This run uses the IHP SG13G2 PDK with a modified .lib file. The gates' delay, capacitance and power values were changed, so the results differ from those of the original IHP SG13G2. The other PDK files (.lef, .gds, wire RC) are unchanged.

$ cat config.mk
export PLATFORM = ihp-sg13g2
export DESIGN_NAME = pipelined_max_tree
export DESIGN_NICKNAME = d
export VERILOG_FILES = /design/src/rtl/tree_pkg.sv /design/src/rtl/tree_node.sv /design/src/rtl/pipelined_max_tree.sv
export SDC_FILE = /design/constraint.sdc
export NUM_CORES = 1
export LEC_CHECK = 0
export BUFFER_PORTS_ARGS = -buffer_cell sg13g2_buf_1
export CELL_PAD_IN_SITES_DETAIL_PLACEMENT = 1
export CELL_PAD_IN_SITES_GLOBAL_PLACEMENT = 2
export CORE_UTILIZATION = 36
export CTS_CLUSTER_DIAMETER = 40
export DETAILED_ROUTE_END_ITERATION = 8
export LIB_FILES = /design/modified/sg13g2_stdcell_typ_1p20V_25C.lib
export PLACE_DENSITY = 0.76
export SETUP_SLACK_MARGIN = 0.5
export SLEW_MARGIN = 20
export SYNTH_ARGS = -nofsm -noshare
export SYNTH_HDL_FRONTEND = slang
export SYNTH_HIERARCHICAL = 1
export SYNTH_SLANG_ARGS = --single-unit
$ cat constraint.sdc
create_clock -name clk -period 3.9 [get_ports clk]
set_input_delay 0.78 -clock clk [delete_from_list [all_inputs] [get_ports clk]]
set_output_delay 0.78 -clock clk [all_outputs]
set_load 0.02 [all_outputs]
$ cat src/rtl/tree_pkg.sv
// tree_pkg: shared defaults and tree sizing helper for pipelined_max_tree
package tree_pkg;
  localparam int DEF_N_VALUES = 8;
  localparam int DEF_VALUE_WIDTH = 32;
  function automatic int tree_levels(input int n);
    return (n <= 2) ? 1 : $clog2(n);
  endfunction
endpackage

$ cat src/rtl/tree_node.sv
// tree_node: combinational two-way max select; the left (lower-index) child wins ties
module tree_node
  import tree_pkg::*;
#(
  parameter int VALUE_WIDTH = DEF_VALUE_WIDTH,
  parameter int IDX_WIDTH = 3
) (
  input  logic                   a_any,
  input  logic [IDX_WIDTH-1:0]   a_idx,
  input  logic [VALUE_WIDTH-1:0] a_value,
  input  logic                   b_any,
  input  logic [IDX_WIDTH-1:0]   b_idx,
  input  logic [VALUE_WIDTH-1:0] b_value,
  output logic                   y_any,
  output logic [IDX_WIDTH-1:0]   y_idx,
  output logic [VALUE_WIDTH-1:0] y_value
);
  logic pick_b;
  // right child wins only when it is the sole candidate or strictly larger
  always_comb begin
    pick_b = b_any && (!a_any || (b_value > a_value));
    y_any = a_any || b_any;
    y_idx = !y_any ? '0 : pick_b ? b_idx : a_idx;
    y_value = !y_any ? '0 : pick_b ? b_value : a_value;
  end
endmodule

$ cat src/rtl/pipelined_max_tree.sv
// pipelined_max_tree: registered argmax tree with rigid valid/ready pipeline; optional TREE_THRESHOLD_EN adds a leaf threshold port
module pipelined_max_tree
  import tree_pkg::*;
#(
  parameter int N_VALUES = DEF_N_VALUES,
  parameter int VALUE_WIDTH = DEF_VALUE_WIDTH,
  localparam int IDX_WIDTH = $clog2(N_VALUES)
) (
  input  logic                   clk,
  input  logic                   reset,
  input  logic                   in_valid,
  output logic                   in_ready,
  input  logic [VALUE_WIDTH-1:0] values [N_VALUES],
  input  logic [N_VALUES-1:0]    enable,
`ifdef TREE_THRESHOLD_EN
  input  logic [VALUE_WIDTH-1:0] threshold,
`endif
  output logic                   out_valid,
  input  logic                   out_ready,
  output logic                   out_any,
  output logic [IDX_WIDTH-1:0]   out_idx,
  output logic [VALUE_WIDTH-1:0] out_value
);
  localparam int LEVELS = tree_levels(N_VALUES);
  localparam int PAD = 1 << LEVELS;
  typedef struct packed {
    logic                   any;
    logic [IDX_WIDTH-1:0]   idx;
    logic [VALUE_WIDTH-1:0] value;
  } node_t;
  node_t leaf [PAD];
  node_t nxt [1:PAD-1];
  node_t q [1:PAD-1];
  logic [LEVELS-1:0] vld;
  logic adv;
  assign adv = !(out_valid && !out_ready);
  assign in_ready = adv;
  assign out_valid = vld[LEVELS-1];
  assign out_any = q[1].any;
  assign out_idx = q[1].idx;
  assign out_value = q[1].value;
  for (genvar i = 0; i < PAD; i++) begin : g_leaf
    if (i < N_VALUES) begin : g_real
      logic en;
`ifdef TREE_THRESHOLD_EN
      assign en = in_valid && enable[i] && (values[i] > threshold);
`else
      assign en = in_valid && enable[i];
`endif
      assign leaf[i] = en ? node_t'{1'b1, IDX_WIDTH'(i), values[i]} : '0;
    end else begin : g_pad
      assign leaf[i] = '0;
    end
  end
  for (genvar k = 1; k < PAD; k++) begin : g_node
    node_t a, b;
    logic y_any;
    logic [IDX_WIDTH-1:0] y_idx;
    logic [VALUE_WIDTH-1:0] y_value;
    if (2 * k >= PAD) begin : g_leaf_kids
      assign a = leaf[2*k-PAD];
      assign b = leaf[2*k+1-PAD];
    end else begin : g_reg_kids
      assign a = q[2*k];
      assign b = q[2*k+1];
    end
    tree_node #(.VALUE_WIDTH(VALUE_WIDTH), .IDX_WIDTH(IDX_WIDTH)) u_node (
      .a_any(a.any), .a_idx(a.idx), .a_value(a.value),
      .b_any(b.any), .b_idx(b.idx), .b_value(b.value),
      .y_any(y_any), .y_idx(y_idx), .y_value(y_value)
    );
    assign nxt[k] = node_t'{y_any, y_idx, y_value};
  end
  // every stage advances together unless the output is stalled
  always_ff @(posedge clk) begin
    if (!reset) begin
      vld <= '0;
      for (int k = 1; k < PAD; k++) q[k] <= '0;
    end else if (adv) begin
      vld <= LEVELS'({vld, in_valid});
      q <= nxt;
    end
  end
endmodule
$ cat ihp-sg13g2_excerpts/config.mk
# Some lines of ihp-sg13g2/config.mk
# A value set with ?= is a default, which the design's own settings replace.
export DONT_USE_CELLS += \
sg13g2_lgcp_1 \
sg13g2_sighold \
sg13g2_slgcp_1 \
sg13g2_dfrbp_2
export CORE_MARGIN ?= 17.5
export PLACE_DENSITY ?= 0.65
export MIN_ROUTING_LAYER    ?= Metal2
export MAX_ROUTING_LAYER    ?= Metal5
$ cat ihp-sg13g2_excerpts/tech.lef
# Some lines of ihp-sg13g2/lef/sg13g2_tech.lef
LAYER Metal1
  TYPE ROUTING ;
  DIRECTION HORIZONTAL ;
  PITCH 0.42 ;
  WIDTH 0.16 ;
END Metal1
LAYER Metal2
  TYPE ROUTING ;
  DIRECTION VERTICAL ;
  PITCH 0.48 ;
  WIDTH 0.20 ;
END Metal2
LAYER Metal3
  TYPE ROUTING ;
  DIRECTION HORIZONTAL ;
  PITCH 0.42 ;
  WIDTH 0.20 ;
END Metal3
LAYER Metal4
  TYPE ROUTING ;
  DIRECTION VERTICAL ;
  PITCH 0.48 ;
  WIDTH 0.20 ;
END Metal4
LAYER Metal5
  TYPE ROUTING ;
  DIRECTION HORIZONTAL ;
  PITCH 0.42 ;
  WIDTH 0.20 ;
END Metal5
# Some lines of ihp-sg13g2/lef/sg13g2_stdcell.lef
SITE CoreSite
  CLASS CORE ;
  SIZE 0.48 BY 3.78 ;
END CoreSite
$ cat ihp-sg13g2_excerpts/setRC.tcl
# Some lines of ihp-sg13g2/setRC.tcl
# Resistance in kohm and capacitance in pF, per um of wire. Final timing uses extracted values instead.
set_layer_rc -layer Metal2 -resistance 2.53519E-03 -capacitance 1.69121E-04
set_layer_rc -layer Metal3 -resistance 1.54329E-03 -capacitance 1.82832E-04
set_layer_rc -layer Metal4 -resistance 6.31424E-04 -capacitance 1.66454E-04
set_layer_rc -layer Metal5 -resistance 6.84051E-04 -capacitance 8.57431E-05
set_wire_rc -signal -resistance 2.07259E-03 -capacitance 1.73072E-04
set_wire_rc -clock -resistance 2.48603E-03 -capacitance 1.44812E-04
$ cat ihp-sg13g2_excerpts/modified/cells.lib
/* Modified .lib (not the original IHP SG13G2 values) */
/* Excerpt of the modified library that the flow read. It holds, for a selection of cell families,
   the type with the most total area after synthesis (run 1). It also covers part of the worst setup
   path after synthesis (run 1). Some of that path's arcs have their delay table, with only the
   index points near the path's slews and loads. Of an arc's conditions, only those that set its
   delay on the path are kept. The other tables are samples, cut to their first index points. Other
   cells, attributes and tables are omitted. */
/* /design/modified/sg13g2_stdcell_typ_1p20V_25C.lib (modified) */
library (sg13g2_stdcell_typ_1p20V_25C) {
  delay_model : table_lookup;
  capacitive_load_unit (1,pf);
  leakage_power_unit : "1pW";
  time_unit : "1ns";
  voltage_unit : "1V";
  input_threshold_pct_fall : 50;
  input_threshold_pct_rise : 50;
  nom_voltage : 1.2;
  output_threshold_pct_fall : 50;
  output_threshold_pct_rise : 50;
  slew_lower_threshold_pct_fall : 20;
  slew_lower_threshold_pct_rise : 20;
  slew_upper_threshold_pct_fall : 80;
  slew_upper_threshold_pct_rise : 80;
  power_lut_template (POWER_7x7ds1) {
    variable_1 : input_transition_time;
    variable_2 : total_output_net_capacitance;
  }
  lu_table_template (TIMING_DELAY_7x7ds1) {
    variable_1 : input_net_transition;
    variable_2 : total_output_net_capacitance;
  }
  power_lut_template (passive_POWER_7x1ds1) {
    variable_1 : input_transition_time;
  }
  cell (sg13g2_a221oi_1) {
    area : 14.5152;
    cell_leakage_power : 105.764;
    pin (Y) {
      direction : "output";
      function : "!((A1*A2)+(B1*B2)+C1)";
      timing () {
        related_pin : "A1";
        timing_sense : negative_unate;
        timing_type : combinational;
        when : "(A2 * B1 * !B2 * !C1)";
        cell_rise (TIMING_DELAY_7x7ds1) {
          index_1 ("0.0966, 0.174");
          index_2 ("0.001, 0.0234");
          values ( \
            "0.183786, 0.459408", \
            "0.210543, 0.490624" \
          );
        }
      }
    }
    pin (A1) {
      direction : "input";
      capacitance : 0.00329287;
    }
    pin (A2) {
      direction : "input";
      capacitance : 0.00333274;
    }
    pin (B1) {
      direction : "input";
      capacitance : 0.00324623;
    }
    pin (B2) {
      direction : "input";
      capacitance : 0.00335285;
    }
    pin (C1) {
      direction : "input";
      capacitance : 0.00317005;
    }
  }
  cell (sg13g2_and2_1) {
    area : 9.072;
    cell_leakage_power : 108.712;
    pin (X) {
      direction : "output";
      function : "(A*B)";
      timing () {
        related_pin : "A";
        timing_sense : positive_unate;
        timing_type : combinational;
        cell_fall (TIMING_DELAY_7x7ds1) {
          index_1 ("0.0186, 0.0966, 0.174");
          index_2 ("0.001, 0.0234, 0.039");
          values ( \
            "0.0597633, 0.119036, 0.156055", \
            "0.0953338, 0.156084, 0.193253", \
            "0.117504, 0.179953, 0.217341" \
          );
        }
      }
      internal_power () {
        related_pin : "B";
        rise_power (POWER_7x7ds1) {
          index_1 ("0.0186, 0.0966, 0.174");
          index_2 ("0.001, 0.0234, 0.039");
          values ( \
            "0.00452938, 0.00476266, 0.00476403", \
            "0.00438648, 0.00459531, 0.00465115", \
            "0.00436045, 0.00453453, 0.00455468" \
          );
        }
      }
    }
    pin (A) {
      direction : "input";
      capacitance : 0.00264426;
    }
    pin (B) {
      direction : "input";
      capacitance : 0.00263756;
    }
  }
  cell (sg13g2_buf_16) {
    area : 45.36;
    cell_leakage_power : 969.773;
    pin (X) {
      direction : "output";
      function : "A";
      timing () {
        related_pin : "A";
        timing_sense : positive_unate;
        timing_type : combinational;
        cell_rise (TIMING_DELAY_7x7ds1) {
          index_1 ("0.0186, 0.0966");
          index_2 ("0.001, 0.3744");
          values ( \
            "0.069962, 0.162428", \
            "0.117012, 0.21097" \
          );
        }
      }
    }
    pin (A) {
      direction : "input";
      capacitance : 0.0206304;
    }
  }
  cell (sg13g2_dfrbpq_1) {
    area : 48.9888;
    cell_leakage_power : 393.097;
    pin (Q) {
      direction : "output";
      function : "IQ";
      timing () {
        related_pin : "CLK";
        timing_sense : non_unate;
        timing_type : rising_edge;
        cell_rise (TIMING_DELAY_7x7ds1) {
          index_1 ("0.0186, 0.0966, 0.174");
          index_2 ("0.001, 0.0234");
          values ( \
            "0.162564, 0.230418", \
            "0.201638, 0.27009", \
            "0.228334, 0.29666" \
          );
        }
      }
    }
    pin (CLK) {
      direction : "input";
      capacitance : 0.0025758;
      internal_power () {
        rise_power (passive_POWER_7x1ds1) {
          index_1 ("0.0186, 0.0966, 0.174");
          values ( \
            "0.00883744, 0.0085284, 0.00854952" \
          );
        }
      }
    }
    pin (D) {
      direction : "input";
      capacitance : 0.00132025;
    }
    pin (RESET_B) {
      direction : "input";
      capacitance : 0.00473059;
    }
    ff (IQ,IQN) {
      clear : "RESET_B'";
      clocked_on : "CLK";
      next_state : "D";
    }
  }
  cell (sg13g2_inv_1) {
    area : 5.4432;
    cell_leakage_power : 29.6115;
    pin (Y) {
      direction : "output";
      function : "!(A)";
      timing () {
        related_pin : "A";
        timing_sense : negative_unate;
        timing_type : combinational;
        cell_rise (TIMING_DELAY_7x7ds1) {
          index_1 ("0.0186, 0.0966");
          index_2 ("0.001, 0.0234, 0.039");
          values ( \
            "0.024472, 0.101027, 0.152483", \
            "0.0474017, 0.151581, 0.205087" \
          );
        }
      }
    }
    pin (A) {
      direction : "input";
      capacitance : 0.00358431;
    }
  }
  cell (sg13g2_mux2_1) {
    area : 18.144;
    cell_leakage_power : 160.12;
    pin (X) {
      direction : "output";
      function : "(!S*A0)+(S*A1)";
      timing () {
        related_pin : "S";
        timing_sense : negative_unate;
        timing_type : combinational;
        when : "(A0 * !A1)";
        cell_fall (TIMING_DELAY_7x7ds1) {
          index_1 ("0.0186, 0.0966, 0.174");
          index_2 ("0.001, 0.0234");
          values ( \
            "0.259195, 0.382759", \
            "0.321625, 0.445054", \
            "0.361407, 0.484616" \
          );
        }
      }
      internal_power () {
        related_pin : "S";
        rise_power (POWER_7x7ds1) {
          index_1 ("0.0186, 0.0966");
          index_2 ("0.001, 0.0234, 0.039");
          values ( \
            "0.00698911, 0.00728217, 0.00730335", \
            "0.00691878, 0.00719698, 0.00724195" \
          );
        }
      }
    }
    pin (A0) {
      direction : "input";
      capacitance : 0.00239127;
    }
    pin (A1) {
      direction : "input";
      capacitance : 0.00248076;
    }
    pin (S) {
      direction : "input";
      capacitance : 0.00434327;
    }
  }
  cell (sg13g2_nand2b_1) {
    area : 9.072;
    cell_leakage_power : 101.608;
    pin (Y) {
      direction : "output";
      function : "!(!A_N*B)";
    }
    pin (A_N) {
      direction : "input";
      capacitance : 0.00266819;
    }
    pin (B) {
      direction : "input";
      capacitance : 0.00360019;
    }
  }
  cell (sg13g2_nand4_1) {
    area : 10.8864;
    pin (Y) {
      direction : "output";
      function : "!(A*B*C*D)";
      timing () {
        related_pin : "B";
        timing_sense : negative_unate;
        timing_type : combinational;
        cell_fall (TIMING_DELAY_7x7ds1) {
          index_1 ("0.0966, 0.174, 0.3294");
          index_2 ("0.001, 0.0234");
          values ( \
            "0.109728, 0.317784", \
            "0.130556, 0.352102", \
            "0.16065, 0.414516" \
          );
        }
      }
    }
    pin (A) {
      direction : "input";
      capacitance : 0.00341653;
    }
    pin (B) {
      direction : "input";
      capacitance : 0.0035823;
    }
    pin (C) {
      direction : "input";
      capacitance : 0.00360459;
    }
    pin (D) {
      direction : "input";
      capacitance : 0.00356921;
    }
  }
  cell (sg13g2_nor2b_1) {
    area : 9.072;
    cell_leakage_power : 71.6419;
    pin (Y) {
      direction : "output";
      function : "!(A+!B_N)";
    }
    pin (A) {
      direction : "input";
      capacitance : 0.0026019;
    }
    pin (B_N) {
      direction : "input";
      capacitance : 0.00201668;
    }
  }
  cell (sg13g2_nor4_2) {
    area : 21.7728;
    pin (Y) {
      direction : "output";
      function : "!(A+B+C+D)";
      timing () {
        related_pin : "B";
        timing_sense : negative_unate;
        timing_type : combinational;
        cell_rise (TIMING_DELAY_7x7ds1) {
          index_1 ("0.0186, 0.0966");
          index_2 ("0.001, 0.0468, 0.078");
          values ( \
            "0.207484, 0.743358, 1.10316", \
            "0.256955, 0.795421, 1.15594" \
          );
        }
      }
    }
    pin (A) {
      direction : "input";
      capacitance : 0.0051254;
    }
    pin (B) {
      direction : "input";
      capacitance : 0.00508827;
    }
    pin (C) {
      direction : "input";
      capacitance : 0.00504813;
    }
    pin (D) {
      direction : "input";
      capacitance : 0.00492523;
    }
  }
  cell (sg13g2_o21ai_1) {
    area : 9.072;
    cell_leakage_power : 101.312;
    pin (Y) {
      direction : "output";
      function : "!((A1+A2)*B1)";
      timing () {
        related_pin : "A2";
        timing_sense : negative_unate;
        timing_type : combinational;
        cell_fall (TIMING_DELAY_7x7ds1) {
          index_1 ("0.0186, 0.0966, 0.174");
          index_2 ("0.001, 0.0234, 0.039");
          values ( \
            "0.0680278, 0.231254, 0.342298", \
            "0.108238, 0.291922, 0.4044", \
            "0.130219, 0.341938, 0.459747" \
          );
        }
      }
    }
    pin (A1) {
      direction : "input";
      capacitance : 0.00333783;
    }
    pin (A2) {
      direction : "input";
      capacitance : 0.00330719;
    }
    pin (B1) {
      direction : "input";
      capacitance : 0.00317753;
    }
  }
  cell (sg13g2_or4_1) {
    area : 14.5152;
    cell_leakage_power : 67.0189;
    pin (X) {
      direction : "output";
      function : "(A+B+C+D)";
      timing () {
        related_pin : "C";
        timing_sense : positive_unate;
        timing_type : combinational;
        cell_rise (TIMING_DELAY_7x7ds1) {
          index_1 ("0.174, 0.3294, 0.6408");
          index_2 ("0.001, 0.0234");
          values ( \
            "0.158612, 0.243488", \
            "0.204973, 0.293426", \
            "0.268382, 0.366162" \
          );
        }
      }
    }
    pin (A) {
      direction : "input";
      capacitance : 0.00230319;
    }
    pin (B) {
      direction : "input";
      capacitance : 0.00222246;
    }
    pin (C) {
      direction : "input";
      capacitance : 0.00219331;
    }
    pin (D) {
      direction : "input";
      capacitance : 0.00212024;
    }
  }
  cell (sg13g2_tiehi) {
    area : 7.2576;
    cell_leakage_power : 28.4524;
    pin (L_HI) {
      direction : "output";
      function : "1";
    }
  }
  cell (sg13g2_xor2_1) {
    area : 14.5152;
    cell_leakage_power : 101.649;
    pin (X) {
      direction : "output";
      function : "(A^B)";
      timing () {
        related_pin : "A";
        timing_sense : non_unate;
        timing_type : combinational;
        cell_rise (TIMING_DELAY_7x7ds1) {
          index_1 ("0.0186, 0.0966");
          index_2 ("0.001, 0.0234, 0.039");
          values ( \
            "0.0845657, 0.27456, 0.404688", \
            "0.125769, 0.322224, 0.452775" \
          );
        }
      }
    }
    pin (A) {
      direction : "input";
      capacitance : 0.00700923;
    }
    pin (B) {
      direction : "input";
      capacitance : 0.00626544;
    }
  }
}
(results with the modified .lib)
-- Cells and area after synthesis (run 1), for the excerpt's cell types
- instances and area (cell type ; number ; area (µm²)):
    dfrbpq_1 ; 255 ; 12492.1
    and2_1 ; 1016 ; 9217.2
    mux2_1 ; 499 ; 9053.9
    xor2_1 ; 112 ; 1625.7
    buf_16 ; 29 ; 1315.4
    nand2b_1 ; 119 ; 1079.6
    o21ai_1 ; 84 ; 762.0
    inv_1 ; 135 ; 734.8
    a221oi_1 ; 49 ; 711.2
    nor2b_1 ; 77 ; 698.5
    nand4_1 ; 63 ; 685.8
    nor4_2 ; 14 ; 304.8
    or4_1 ; 14 ; 203.2
    tiehi ; 1 ; 7.3
    types not in the excerpt (18) ; 479 ; 4872.9
    all cells ; 2946 ; 43764.6

-- Worst setup path after synthesis (run 1), arc by arc
Ideal clock, no wire load.
- path kind: input-to-reg
- arrival at the input port: 0.7800 ns
- arc by arc (cell type ; arc ; transitions ; slew at the input (ns) ; output load (pF) ; arc delay (ns)):
    buf_2 ; A->X ; rise->rise ; 0.0000 ; 0.0238 ; 0.1024
    and2_1 ; A->X ; rise->rise ; 0.0736 ; 0.0028 ; 0.1001
    buf_1 ; A->X ; rise->rise ; 0.0290 ; 0.0173 ; 0.1274
    buf_1 ; A->X ; rise->rise ; 0.0995 ; 0.0269 ; 0.1999
    and2_1 ; B->X ; rise->rise ; 0.1478 ; 0.0074 ; 0.1440
    nor2b_1 ; A->Y ; rise->fall ; 0.0488 ; 0.0082 ; 0.0974
    nor4_2 ; B->Y ; fall->rise ; 0.0772 ; 0.0037 ; 0.2764
    nand4_1 ; B->Y ; rise->fall ; 0.1900 ; 0.0106 ; 0.2299
    nor4_2 ; A->Y ; fall->rise ; 0.1881 ; 0.0022 ; 0.3177
    or4_1 ; C->X ; rise->rise ; 0.1763 ; 0.0035 ; 0.1687
    o21ai_1 ; A2->Y ; rise->fall ; 0.0386 ; 0.0033 ; 0.0958
    a221oi_1 ; A1->Y ; fall->rise ; 0.1156 ; 0.0105 ; 0.3082
    buf_8 ; A->X ; rise->rise ; 0.2727 ; 0.0848 ; 0.2204
    buf_16 ; A->X ; rise->rise ; 0.0794 ; 0.0438 ; 0.1174
    mux2_1 ; S->X ; rise->fall ; 0.0344 ; 0.0026 ; 0.2809
    and2_1 ; A->X ; fall->fall ; 0.0707 ; 0.0024 ; 0.0872
    mux2_1 ; A0->X ; fall->fall ; 0.0231 ; 0.0013 ; 0.1872
- data arrival time: 3.8411 ns
- required time: 3.7636 ns
- slack: -0.0774 ns

(results with the modified .lib)
==> out/metrics.cfg, run 1 <==
[clock_network]
clk_latency_ns = 0.44
cts_tree = done
clk_pin_slew_ns = 0.03
cts_buffers = 83
cts_buffer_depth = 3
cts_root_buffer = buf_16
h-tree-depth = 4
cts.sinks = 255

[die]
start_util = 0.366
n_tap_cell = 0
fp.dieW_um = 384
pin_count = 306
coreArea_mm2 = 0.120
rows = 91
fp.dieArea_mm2 = 0.147
dieHeight_um = 384

[synthesis]
synth_cells = 2946
yosys.area.top_type = dfrbpq_1
synth-seq-area-share = 0.285
yosysWarnings = 10
avgSynthCellArea_um2 = 14.9
yosysMostFrequentCell = and2_1
synth-seq-cells = 255
synthFlopType = dfrbpq_1
syn_area_mm2 = 0.0438
synth_cell_types = 32
synth_common_cells = and2_1 (1,016), mux2_1 (499), dfrbpq_1 (255)
synth.area.top_cells = dfrbpq_1 (29%), and2_1 (21%), mux2_1 (21%)
synth_top_area_share = 0.285

[detailed_routing]
antenna_left = 0
routed_wl_mm = 114
wl_per_cell_um = 27.0
drt-vias-per-instance = 5.42
post-route-drc-count = 0
drt_iter0_drc = 1214
via_count = 22900
firstDrtPassIters = 5

[place]
dp_hpwl_mm = 95.7
portBuffers = 305
place.gp.congestion = 0.550

[sta]
rsz0062_at_grt = yes
fin_crit_sh = 1.05
setup_tns_ns = -9.43
maxSlewViolCount = 0
hold_violations = 0
fin_crit_ns = 4.10
setup_viol = 93
clock_skew_ns = 0.00978
slew_headroom = 0.836
timing.final.ws_setup_ns = -0.202
worst_pin_slew_ns = 0.412
drv_fanout = 1
fmax_mhz = 244

[power]
switching_share = 0.262
max-vdd-ir-drop_mv = 4.16
combPwrFrac = 0.121
p_switching_w = 0.00197
p_int_w = 0.00554
pwr-share-clk = 0.492
leakagePower_nw = 2060
seq_power_share = 0.388
power.density_mw_per_mm2 = 131

[setup_path]
cp_top_family = simple AND/OR/NAND/NOR gates
critical-path-max-stage-delay_ns = 0.42
path_class = in2reg
end_kind = flop
path_buf_inv = 8
cp-start-kind = primary input
crit_fanout = 8
cp_slowest_cell = nor4_2
cp_data_arrival_time_ns = 4.40
path_cells = buf_16 -> buf_16 -> and2_2 -> buf_8 -> buf_16 -> buf_8 -> and2_1 -> buf_1 -> nor2b_2 -> nor4_2 -> nand4_1 -> nor4_2 -> or4_1 -> o21ai_1 -> a221oi_1 -> buf_2 -> buf_8 -> mux2_1 -> and2_1 -> mux2_1
required_ns = 4.20

[final_layout]
final_nets = 4440
syn_to_final_growth_pct = 30.7
num_antenna_cells = 0
drive_above_1_share = 0.0934
utilization = 0.478

[global_route]
grt_start_max_net_pins = 17
grt_pass1_wl_mm = 175
grt_overflow = 0
antenna_found_initial = 0
grt_pass1_vias = 24700
grt_usage = 0.0989

[outcome]
violations = fanout limit, setup timing
outcome = finished, violations left

[job]
maxCapViolations = 0

[hold_path]
worstHoldPathType = reg2reg

-- power groups by stage --
stage	sequential, W	combinational [W]	clock (W)
global placement	0.00293	0.000782	0
global route	0.00292	0.00101	0.00386
CTS	0.00291	0.000863	0.00372
floorplan	0.00292	0.000602	0
finish	0.00291	0.000906	0.00369
detailed placement	0.00294	0.000815	0
-- final cells by class --
cell class	instances	area (µm²)
repair buffers	1051	9050
fillers	8632	62500
multi-input cells	2378	28000
flip-flops and latches	255	12500
clock inverters	8	61.7
clock buffers	136	4870
inverters	136	746
tie cells	267	1940
-- cell families after synthesis --
logic type / Yosys count / synth area share
simple gates: 1542 / 0.330
mux: 499 / 0.207
buf+inv: 311 / 0.0824
flops: 255 / 0.285
compound gates: 190 / 0.0460
xor+xnor: 147 / 0.0488
other cells: 2 / 0.000332
-- metal layers --
layer	part of all wire	wire (µm)	global-route usage	vias up
Metal5	0	0	0	-
Metal4	0.015	1700	0.000767	0
Metal3	0.43	49600	0.158	301
Metal2	0.55	62800	0.244	10400
Metal1	-	-	-	12300
-- worst reg2reg max path, delay by kind of cell (launching register included) --
kind / cells / stage delay, ns
mux: 2 / 0.52
flops: 1 / 0.25
compound gates: 2 / 0.57
buf+inv: 2 / 0.38
simple gates: 6 / 1.43
-- flip-flops by register name, summed over array words and instances (netlist names) --
name	cells
out_idx	3
g_node.a	108
out_any	1
g_node.b	108
vld	3
out_value	32
-- per-stage QoR --
step | setup slack [ns] | hold WS, ns | std cells | area (µm²) | total power, W
2_1_floorplan | 0.135 | 0.303 | 3211 | 46200 | 0.00352
3_3_place_gp | -0.906 | 0.328 | 3986 | 50300 | 0.00372
3_5_place_dp | -1.05 | 0.333 | 3988 | 50300 | 0.00375
4_1_cts | -0.234 | 0.342 | 4180 | 56400 | 0.00750
5_1_grt | -0.415 | 0.370 | 4231 | 57200 | 0.00778
6_report | -0.202 | 0.347 | 4231 | 57200 | 0.00751
-- worst paths after layout --
kind / from / end / slack (ns) / cells past startpoint
hold / removal: vld[1]$_SDFFE_PN0N_ / vld[2]$_SDFFE_PN0N_ / 0.35 / 2
setup / recovery: in_valid / g_node[2].a[10]$_SDFFE_PN0N_ / -0.20 / 20
setup reg to reg: g_node[2].b[18]$_SDFFE_PN0N_ / g_node[1].a[9]$_SDFFE_PN0N_ / 0.63 / 12
hold reg to reg: vld[1]$_SDFFE_PN0N_ / vld[2]$_SDFFE_PN0N_ / 0.35 / 2
-- layout by cell type, fill, tap and decap left out, drive strengths merged --
cell       n
and4       7
xor2     112
dfrbpq   255
or2        7
and2    1016
inv      144
a221oi    49
a21oi     43
or4       14
nor3      63
mux2     499
buf     1187
nor4      35
a22oi     14
xnor2     35
tiehi    255
o21ai     84
nand2     56
nor2      63
tielo     12
nand3b     7
nor2b     92
nand2b   119
nand4     63
-- repair_timing --
item | in CTS | in global routing
resized for setup | 123 | 63
endpoints found under the setup margin | 209 | 233
setup buffers | 48 | 51
hold buffers | 0 | 0
pin swaps | 49 | 68
(Power assumes the default switching activity.)
==> run 2: changes to the inputs <==
--- a/config.mk
+++ b/config.mk
@@ -9,6 +9,7 @@
 export CELL_PAD_IN_SITES_DETAIL_PLACEMENT = 1
 export CELL_PAD_IN_SITES_GLOBAL_PLACEMENT = 2
 export CORE_UTILIZATION = 36
+export CTS_BUF_LIST = sg13g2_buf_16
 export CTS_CLUSTER_DIAMETER = 40
 export DETAILED_ROUTE_END_ITERATION = 8
 export LIB_FILES = /design/modified/sg13g2_stdcell_typ_1p20V_25C.lib
(results with the modified .lib)
==> run 2 against run 1 <==
- the run still ends with fanout limit, setup timing unresolved
- first-iteration DRC count shrank 4.9%
- die area is the same
- largest power group unchanged
- cell area shrank 0.17%
==> out/metrics.cfg, run 2 (same netlist as run 1, synthesis figures left out) <==
[detailed_routing]
post-route-drc-count = 0  ; unchanged
drt_iter0_drc = 1155  ; was 1,214
routed_wl_mm = 115  ; was 114 mm
wl_per_cell_um = 27.0  ; about the same
firstDrtPassIters = 5  ; unchanged
via_count = 22900  ; about the same
drt-vias-per-instance = 5.40  ; was 5.42
antenna_left = 0  ; unchanged

[clock_network]
clk_pin_slew_ns = 0.03  ; about the same
h-tree-depth = 4  ; unchanged
cts_root_buffer = buf_16  ; unchanged
cts_buffer_depth = 3  ; unchanged
cts.sinks = 255  ; unchanged
cts_buffers = 83  ; unchanged
cts_tree = done  ; unchanged
clk_latency_ns = 0.44  ; about the same

[hold_path]
worstHoldPathType = reg2reg  ; unchanged

[sta]
clock_skew_ns = 0.00839  ; was 0.00978 ns
hold_violations = 0  ; unchanged
rsz0062_at_grt = yes  ; unchanged
fmax_mhz = 244  ; about the same
timing.final.ws_setup_ns = -0.202  ; about the same
drv_fanout = 1  ; unchanged
setup_tns_ns = -10.41  ; was -9.43 ns
slew_headroom = 0.836  ; about the same
fin_crit_sh = 1.05  ; about the same
fin_crit_ns = 4.10  ; about the same
worst_pin_slew_ns = 0.412  ; about the same
maxSlewViolCount = 0  ; unchanged
setup_viol = 100  ; was 93

[global_route]
antenna_found_initial = 0  ; unchanged
grt_overflow = 0  ; unchanged
grt_start_max_net_pins = 17  ; unchanged
grt_pass1_vias = 24700  ; about the same
grt_usage = 0.0988  ; was 0.0989
grt_pass1_wl_mm = 175  ; about the same

[place]
place.gp.congestion = 0.550  ; unchanged
dp_slack_ns = -1.05  ; unchanged
place_inst = 3988  ; unchanged
postPlaceCellArea_mm2 = 0.0503  ; unchanged
dp_hpwl_mm = 95.7  ; unchanged
portBuffers = 305  ; unchanged

[setup_path]
path_cells = buf_16 -> buf_16 -> and2_2 -> buf_8 -> buf_16 -> buf_8 -> and2_1 -> buf_1 -> nor2b_2 -> nor4_2 -> nand4_1 -> nor4_2 -> or4_1 -> o21ai_1 -> a221oi_1 -> buf_4 -> buf_8 -> mux2_1 -> and2_1 -> mux2_1  ; was buf_16 -> buf_16 -> and2_2 -> buf_8 -> buf_16 -> buf_8 -> and2_1 -> buf_1 -> nor2b_2 -> nor4_2 -> nand4_1 -> nor4_2 -> or4_1 -> o21ai_1 -> a221oi_1 -> buf_2 -> buf_8 -> mux2_1 -> and2_1 -> mux2_1
end_kind = flop  ; unchanged
cp-start-kind = primary input  ; unchanged
path_class = in2reg  ; unchanged
path_buf_inv = 8  ; unchanged
crit_fanout = 8  ; unchanged
required_ns = 4.20  ; about the same
cp_top_family = simple AND/OR/NAND/NOR gates  ; unchanged
cp_slowest_cell = nor4_2  ; unchanged
cp_data_arrival_time_ns = 4.40  ; about the same
critical-path-max-stage-delay_ns = 0.42  ; about the same

[power]
seq_power_share = 0.392  ; was 0.388
p_int_w = 0.00542  ; was 0.00554 W
power.density_mw_per_mm2 = 130  ; was 131 mW/mm²
combPwrFrac = 0.122  ; was 0.121
pwr-share-clk = 0.485  ; was 0.492
leakagePower_nw = 2060  ; about the same
p_switching_w = 0.00200  ; was 0.00197 W
total_power_w = 0.00742  ; was 0.00751 W
switching_share = 0.269  ; was 0.262
max-vdd-ir-drop_mv = 4.39  ; was 4.16 mV

[final_layout]
layout_commonest_cell = and2_1  ; unchanged
seq_area_mm2 = 0.0125  ; about the same
multiInputGateArea_mm2 = 0.0280  ; about the same
final_nets = 4452  ; was 4,440
final_cell_area_mm2 = 0.0571  ; was 0.0572 mm²
syn_to_final_growth_pct = 30.5  ; was 30.7%
layout_common_cells = and2_1 (982), buf_1 (927), mux2_1 (496), tiehi (255), dfrbpq_1 (244)  ; was and2_1 (987), buf_1 (934), mux2_1 (497), tiehi (255), dfrbpq_1 (248)
drive_above_1_share = 0.0959  ; was 0.0934
layout.cells.non_filler = 4243  ; was 4,231
num_antenna_cells = 0  ; unchanged
n_fill_cell = 8673  ; was 8,632

[die]
start_util = 0.366  ; unchanged
fp.dieW_um = 384  ; unchanged
fp.dieArea_mm2 = 0.147  ; unchanged
dieHeight_um = 384  ; unchanged
coreArea_mm2 = 0.120  ; unchanged
pin_count = 306  ; unchanged
n_tap_cell = 0  ; unchanged
rows = 91  ; unchanged

[outcome]
outcome = finished, violations left  ; unchanged
violations = fanout limit, setup timing  ; unchanged

[job]
maxCapViolations = 0  ; unchanged

[run 2: changes by cell type in the layout (fill, tap and decap cells not counted), sizes merged]
cell / before / now
buf: 1187 / 1160
inv: 144 / 183
[run 2: final timing paths]
path | start | to | slack, ns | depth (start not counted)
setup / recovery | in_valid | g_node[2].a[27]$_SDFFE_PN0N_ | -0.20 | 20
hold / removal | vld[1]$_SDFFE_PN0N_ | vld[2]$_SDFFE_PN0N_ | 0.35 | 2
setup reg to reg | g_node[2].b[11]$_SDFFE_PN0N_ | g_node[1].a[9]$_SDFFE_PN0N_ | 0.67 | 13
hold reg to reg | vld[1]$_SDFFE_PN0N_ | vld[2]$_SDFFE_PN0N_ | 0.35 | 2
[run 2: repair_timing]
action / in CTS / in global routing
hold buffers: 0 / 0
setup buffers: 49 / 62
pin swaps: 46 / 66
setup endpoints to repair: 209 / 232
resized for setup: 110 / 86
[run 2: worst min-delay path, cell delays in order (launching register included)]
cell and delay, ns:
dfrbpq_1 0.19, inv_1 0.05, a21oi_1 0.07
[run 2: through the flow]
step / utilization / hold slack [ns]
2_1_floorplan: - / 0.303
3_3_place_gp: 0.420 / 0.328
3_5_place_dp: 0.420 / 0.333
4_1_cts: 0.468 / 0.342
5_1_grt: 0.477 / 0.370
6_report: 0.477 / 0.347
[run 2: layout make-up]
cell class,instances,share of cell area
multi-input cells,2378,0.491
flip-flops and latches,255,0.219
repair buffers,1063,0.160
clock buffers,97,0.0771
tie cells,267,0.0339
inverters,136,0.0131
clock inverters,47,0.00572
[run 2: power groups by stage]
stage	clock network, W	logic (W)	registers [W]
6_report	0.00360	0.000906	0.00291
5_1_grt	0.00376	0.00101	0.00292
4_1_cts	0.00363	0.000858	0.00291
3_5_place_dp	0	0.000815	0.00294
3_3_place_gp	0	0.000782	0.00293
2_1_floorplan	0	0.000602	0.00292
[run 2: per-layer routing]
layer,vias up,wire [µm],global-route usage
Metal1,12300,-,-
Metal4,0,1920,0.000767
Metal3,273,49600,0.158
Metal2,10300,63000,0.244
Metal5,-,0,0
==> run 3: changes to the inputs <==
--- a/config.mk
+++ b/config.mk
@@ -8,12 +8,12 @@
 export BUFFER_PORTS_ARGS = -buffer_cell sg13g2_buf_1
 export CELL_PAD_IN_SITES_DETAIL_PLACEMENT = 1
 export CELL_PAD_IN_SITES_GLOBAL_PLACEMENT = 2
-export CORE_UTILIZATION = 36
+export CORE_UTILIZATION = 43
 export CTS_BUF_LIST = sg13g2_buf_16
 export CTS_CLUSTER_DIAMETER = 40
 export DETAILED_ROUTE_END_ITERATION = 8
 export LIB_FILES = /design/modified/sg13g2_stdcell_typ_1p20V_25C.lib
-export PLACE_DENSITY = 0.76
+export PLACE_DENSITY = 0.86
 export SETUP_SLACK_MARGIN = 0.5
 export SLEW_MARGIN = 20
 export SYNTH_ARGS = -nofsm -noshare
==> constraint.sdc (replaced) <==
create_clock -name clk -period 4.9 [get_ports clk]
set_input_delay 0.98 -clock clk [delete_from_list [all_inputs] [get_ports clk]]
set_output_delay 0.98 -clock clk [all_outputs]
set_load 0.02 [all_outputs]
(results with the modified .lib)
==> run 3 against run 2 <==
- the flow finishes with violations (fanout limit)
- clock skew grew 0.0063 ns
- wire length decreased by 8.8%
- utilization increased by 3.8 points
- sequential share of layout area increased by 2.1 points
- critical path depth up 3
- register-to-register slack improved by 0.25 ns
- cell count decreased by 11%
- sequential cell count stayed put
- clock power down 31%
- via count decreased by 7.2%
- combinational power decreased by 31%
- non-clock buffer count is 429 lower
- largest power group unchanged
==> out/metrics.cfg, run 3 (same netlist as run 1, synthesis figures left out) <==
[global_route]
grt_pass1_vias = 23100  ; was 24,700
grt_start_max_net_pins = 17  ; unchanged
grt_pass1_wl_mm = 161  ; was 175 mm
antenna_found_initial = 0  ; unchanged
grt_usage = 0.107  ; was 0.0988
grt_overflow = 0  ; unchanged

[sta]
fin_crit_ns = 4.24
slew_headroom = 0.678  ; was 0.836
fin_crit_sh = 0.865
hold_violations = 0  ; unchanged
fmax_mhz = 236
setup_tns_ns = 0  ; was -10.41 ns
rsz0062_at_grt = no  ; was yes
drv_fanout = 1  ; unchanged
setup_viol = 0  ; was 100
worst_pin_slew_ns = 0.809  ; was 0.412 ns
maxSlewViolCount = 0  ; unchanged
clock_skew_ns = 0.0147  ; was 0.00839 ns

[hold_path]
hold_end = vld[2]$_SDFFE_PN0N_  ; unchanged
hold_path.startpoint = vld[1]$_SDFFE_PN0N_  ; unchanged
hold_path_depth = 2  ; unchanged
worstHoldPathType = reg2reg  ; unchanged

[setup_path]
r2r_end = out_value[1]$_SDFFE_PN0N_  ; was g_node[1].a[9]$_SDFFE_PN0N_
rr_worst_depth = 12  ; was 13
r2r_start = g_node[1].b[9]$_SDFFE_PN0N_  ; was g_node[2].b[11]$_SDFFE_PN0N_
required_ns = 5.20  ; was 4.20 ns
cp-start-kind = primary input  ; unchanged
reg2reg_slack_ns = 0.92  ; was 0.67 ns
crit_fanout = 7  ; was 8
path_class = in2reg  ; unchanged
end_kind = flop  ; unchanged
cp_data_arrival_time_ns = 4.54  ; was 4.40 ns

[final_layout]
layout.cells.non_filler = 3789  ; was 4,243
final_nets = 4016  ; was 4,452
num_antenna_cells = 0  ; unchanged
layout_commonest_cell = and2_1  ; unchanged
drive_above_1_share = 0.0681  ; was 0.0959
layout_common_cells = and2_1 (1,008), buf_1 (562), mux2_1 (499), dfrbpq_1 (255), tiehi (255)  ; was and2_1 (982), buf_1 (927), mux2_1 (496), tiehi (255), dfrbpq_1 (244)
syn_to_final_growth_pct = 19.0  ; was 30.5%

[detailed_routing]
drt_iter0_drc = 978  ; was 1,155
firstDrtPassIters = 4  ; was 5
routed_wl_mm = 105  ; was 115 mm
via_count = 21300  ; was 22,900
drt-vias-per-instance = 5.61  ; was 5.40
antenna_left = 0  ; unchanged
post-route-drc-count = 0  ; unchanged
wl_per_cell_um = 27.6  ; was 27.0 µm

[place]
dp_hpwl_mm = 87.6  ; was 95.7 mm
place.gp.congestion = 0.577  ; was 0.550
place_inst = 3629  ; was 3,988
portBuffers = 305  ; unchanged

[outcome]
violations = fanout limit  ; was fanout limit, setup timing
outcome = finished, violations left  ; unchanged

[clock_network]
cts_root_buffer = buf_16  ; unchanged
cts.sinks = 255  ; unchanged
h-tree-depth = 4  ; unchanged
clk_pin_slew_ns = 0.03  ; about the same
cts_buffers = 76  ; was 83
clk_latency_ns = 0.44  ; about the same
cts_buffer_depth = 3  ; unchanged
cts_tree = done  ; unchanged

[die]
pin_count = 306  ; unchanged
fp.dieW_um = 354  ; was 384 µm
coreArea_mm2 = 0.101  ; was 0.120 mm²
fp.dieArea_mm2 = 0.125  ; was 0.147 mm²
rows = 84  ; was 91
n_tap_cell = 0  ; unchanged
dieHeight_um = 354  ; was 384 µm
start_util = 0.432  ; was 0.366

[job]
maxCapViolations = 0  ; unchanged

[power]
max-vdd-ir-drop_mv = 4.68  ; was 4.39 mV
power.density_mw_per_mm2 = 104  ; was 130 mW/mm²
leakagePower_nw = 1620  ; was 2060 nW

## run 3: cell types whose count changed in the layout (fill, tap and decap cells not counted), sizes merged
cell,before,now
inv,183,174
buf,1160,715
## run 3: through the flow
step	total power, W	setup WS [ns]	area [µm²]	util	hold slack, ns
global route	0.00562	0.496	52100	0.515	0.371
floorplan	0.00279	0.723	45700	-	0.303
global placement	0.00291	-0.00734	47500	0.469	0.322
finish	0.00543	0.661	52100	0.515	0.330
CTS	0.00543	0.502	51600	0.510	0.341
detailed placement	0.00293	-0.155	47500	0.469	0.328
## run 3: routing by layer
layer / GRT usage / vias to the layer above / routed length (µm)
Metal1: - / 11300 / -
Metal2: 0.260 / 9610 / 55900
Metal3: 0.174 / 302 / 47000
Metal4: 0.00108 / 2 / 1630
Metal5: 0 / - / 9
## run 3: cell type report
class                      instances  area [µm²]
tie                              267        1940
timing repair buffer             634        5100
inverter                         136         746
clock buffer                      81        3670
clock inverter                    38         303
fill                            7150       49100
multi-input combinational       2378       27800
sequential                       255       12500
## run 3: how the worst max path moves through the flow
stage	slack (ns)	start	depth (start not counted)	to
after global placement	-0.007	in_valid	16	g_node[3].b[3]$_SDFFE_PN0N_
after floorplan	0.72	in_valid	17	g_node[2].b[33]$_SDFFE_PN0N_
after detailed placement	-0.15	in_valid	17	g_node[3].a[13]$_SDFFE_PN0N_
after global routing	0.50	in_valid	23	g_node[2].a[16]$_SDFFE_PN0N_
after CTS	0.50	in_valid	17	g_node[2].a[15]$_SDFFE_PN0N_
final	0.66	in_valid	23	g_node[2].a[22]$_SDFFE_PN0N_
## run 3: power breakdown
group	switching, W	internal (W)
registers	0.0000290	0.00229
clock network	0.00103	0.00145
logic	0.000383	0.000244
total	0.00144	0.00399
## run 3: timing repair
action / CTS / global route
setup buffers: 14 / 27
pin swaps: 8 / 36
hold buffers: 0 / 0
resized for setup: 7 / 46
endpoints found under the setup margin: 68 / 137
## run 3: critical path: stages
cell      delay (ns)
buf_2           0.10
buf_8           0.13
and2_2          0.18
buf_8           0.13
and2_1          0.12
nor2b_2         0.32
nor4_2          0.18
nand4_1         0.11
buf_1           0.12
buf_1           0.10
buf_1           0.09
buf_1           0.09
buf_1           0.10
buf_1           0.11
buf_1           0.11
buf_1           0.10
nor3_2          0.09
a221oi_1        0.30
buf_4           0.28
buf_1           0.14
mux2_1          0.34
and2_1          0.11
mux2_1          0.20
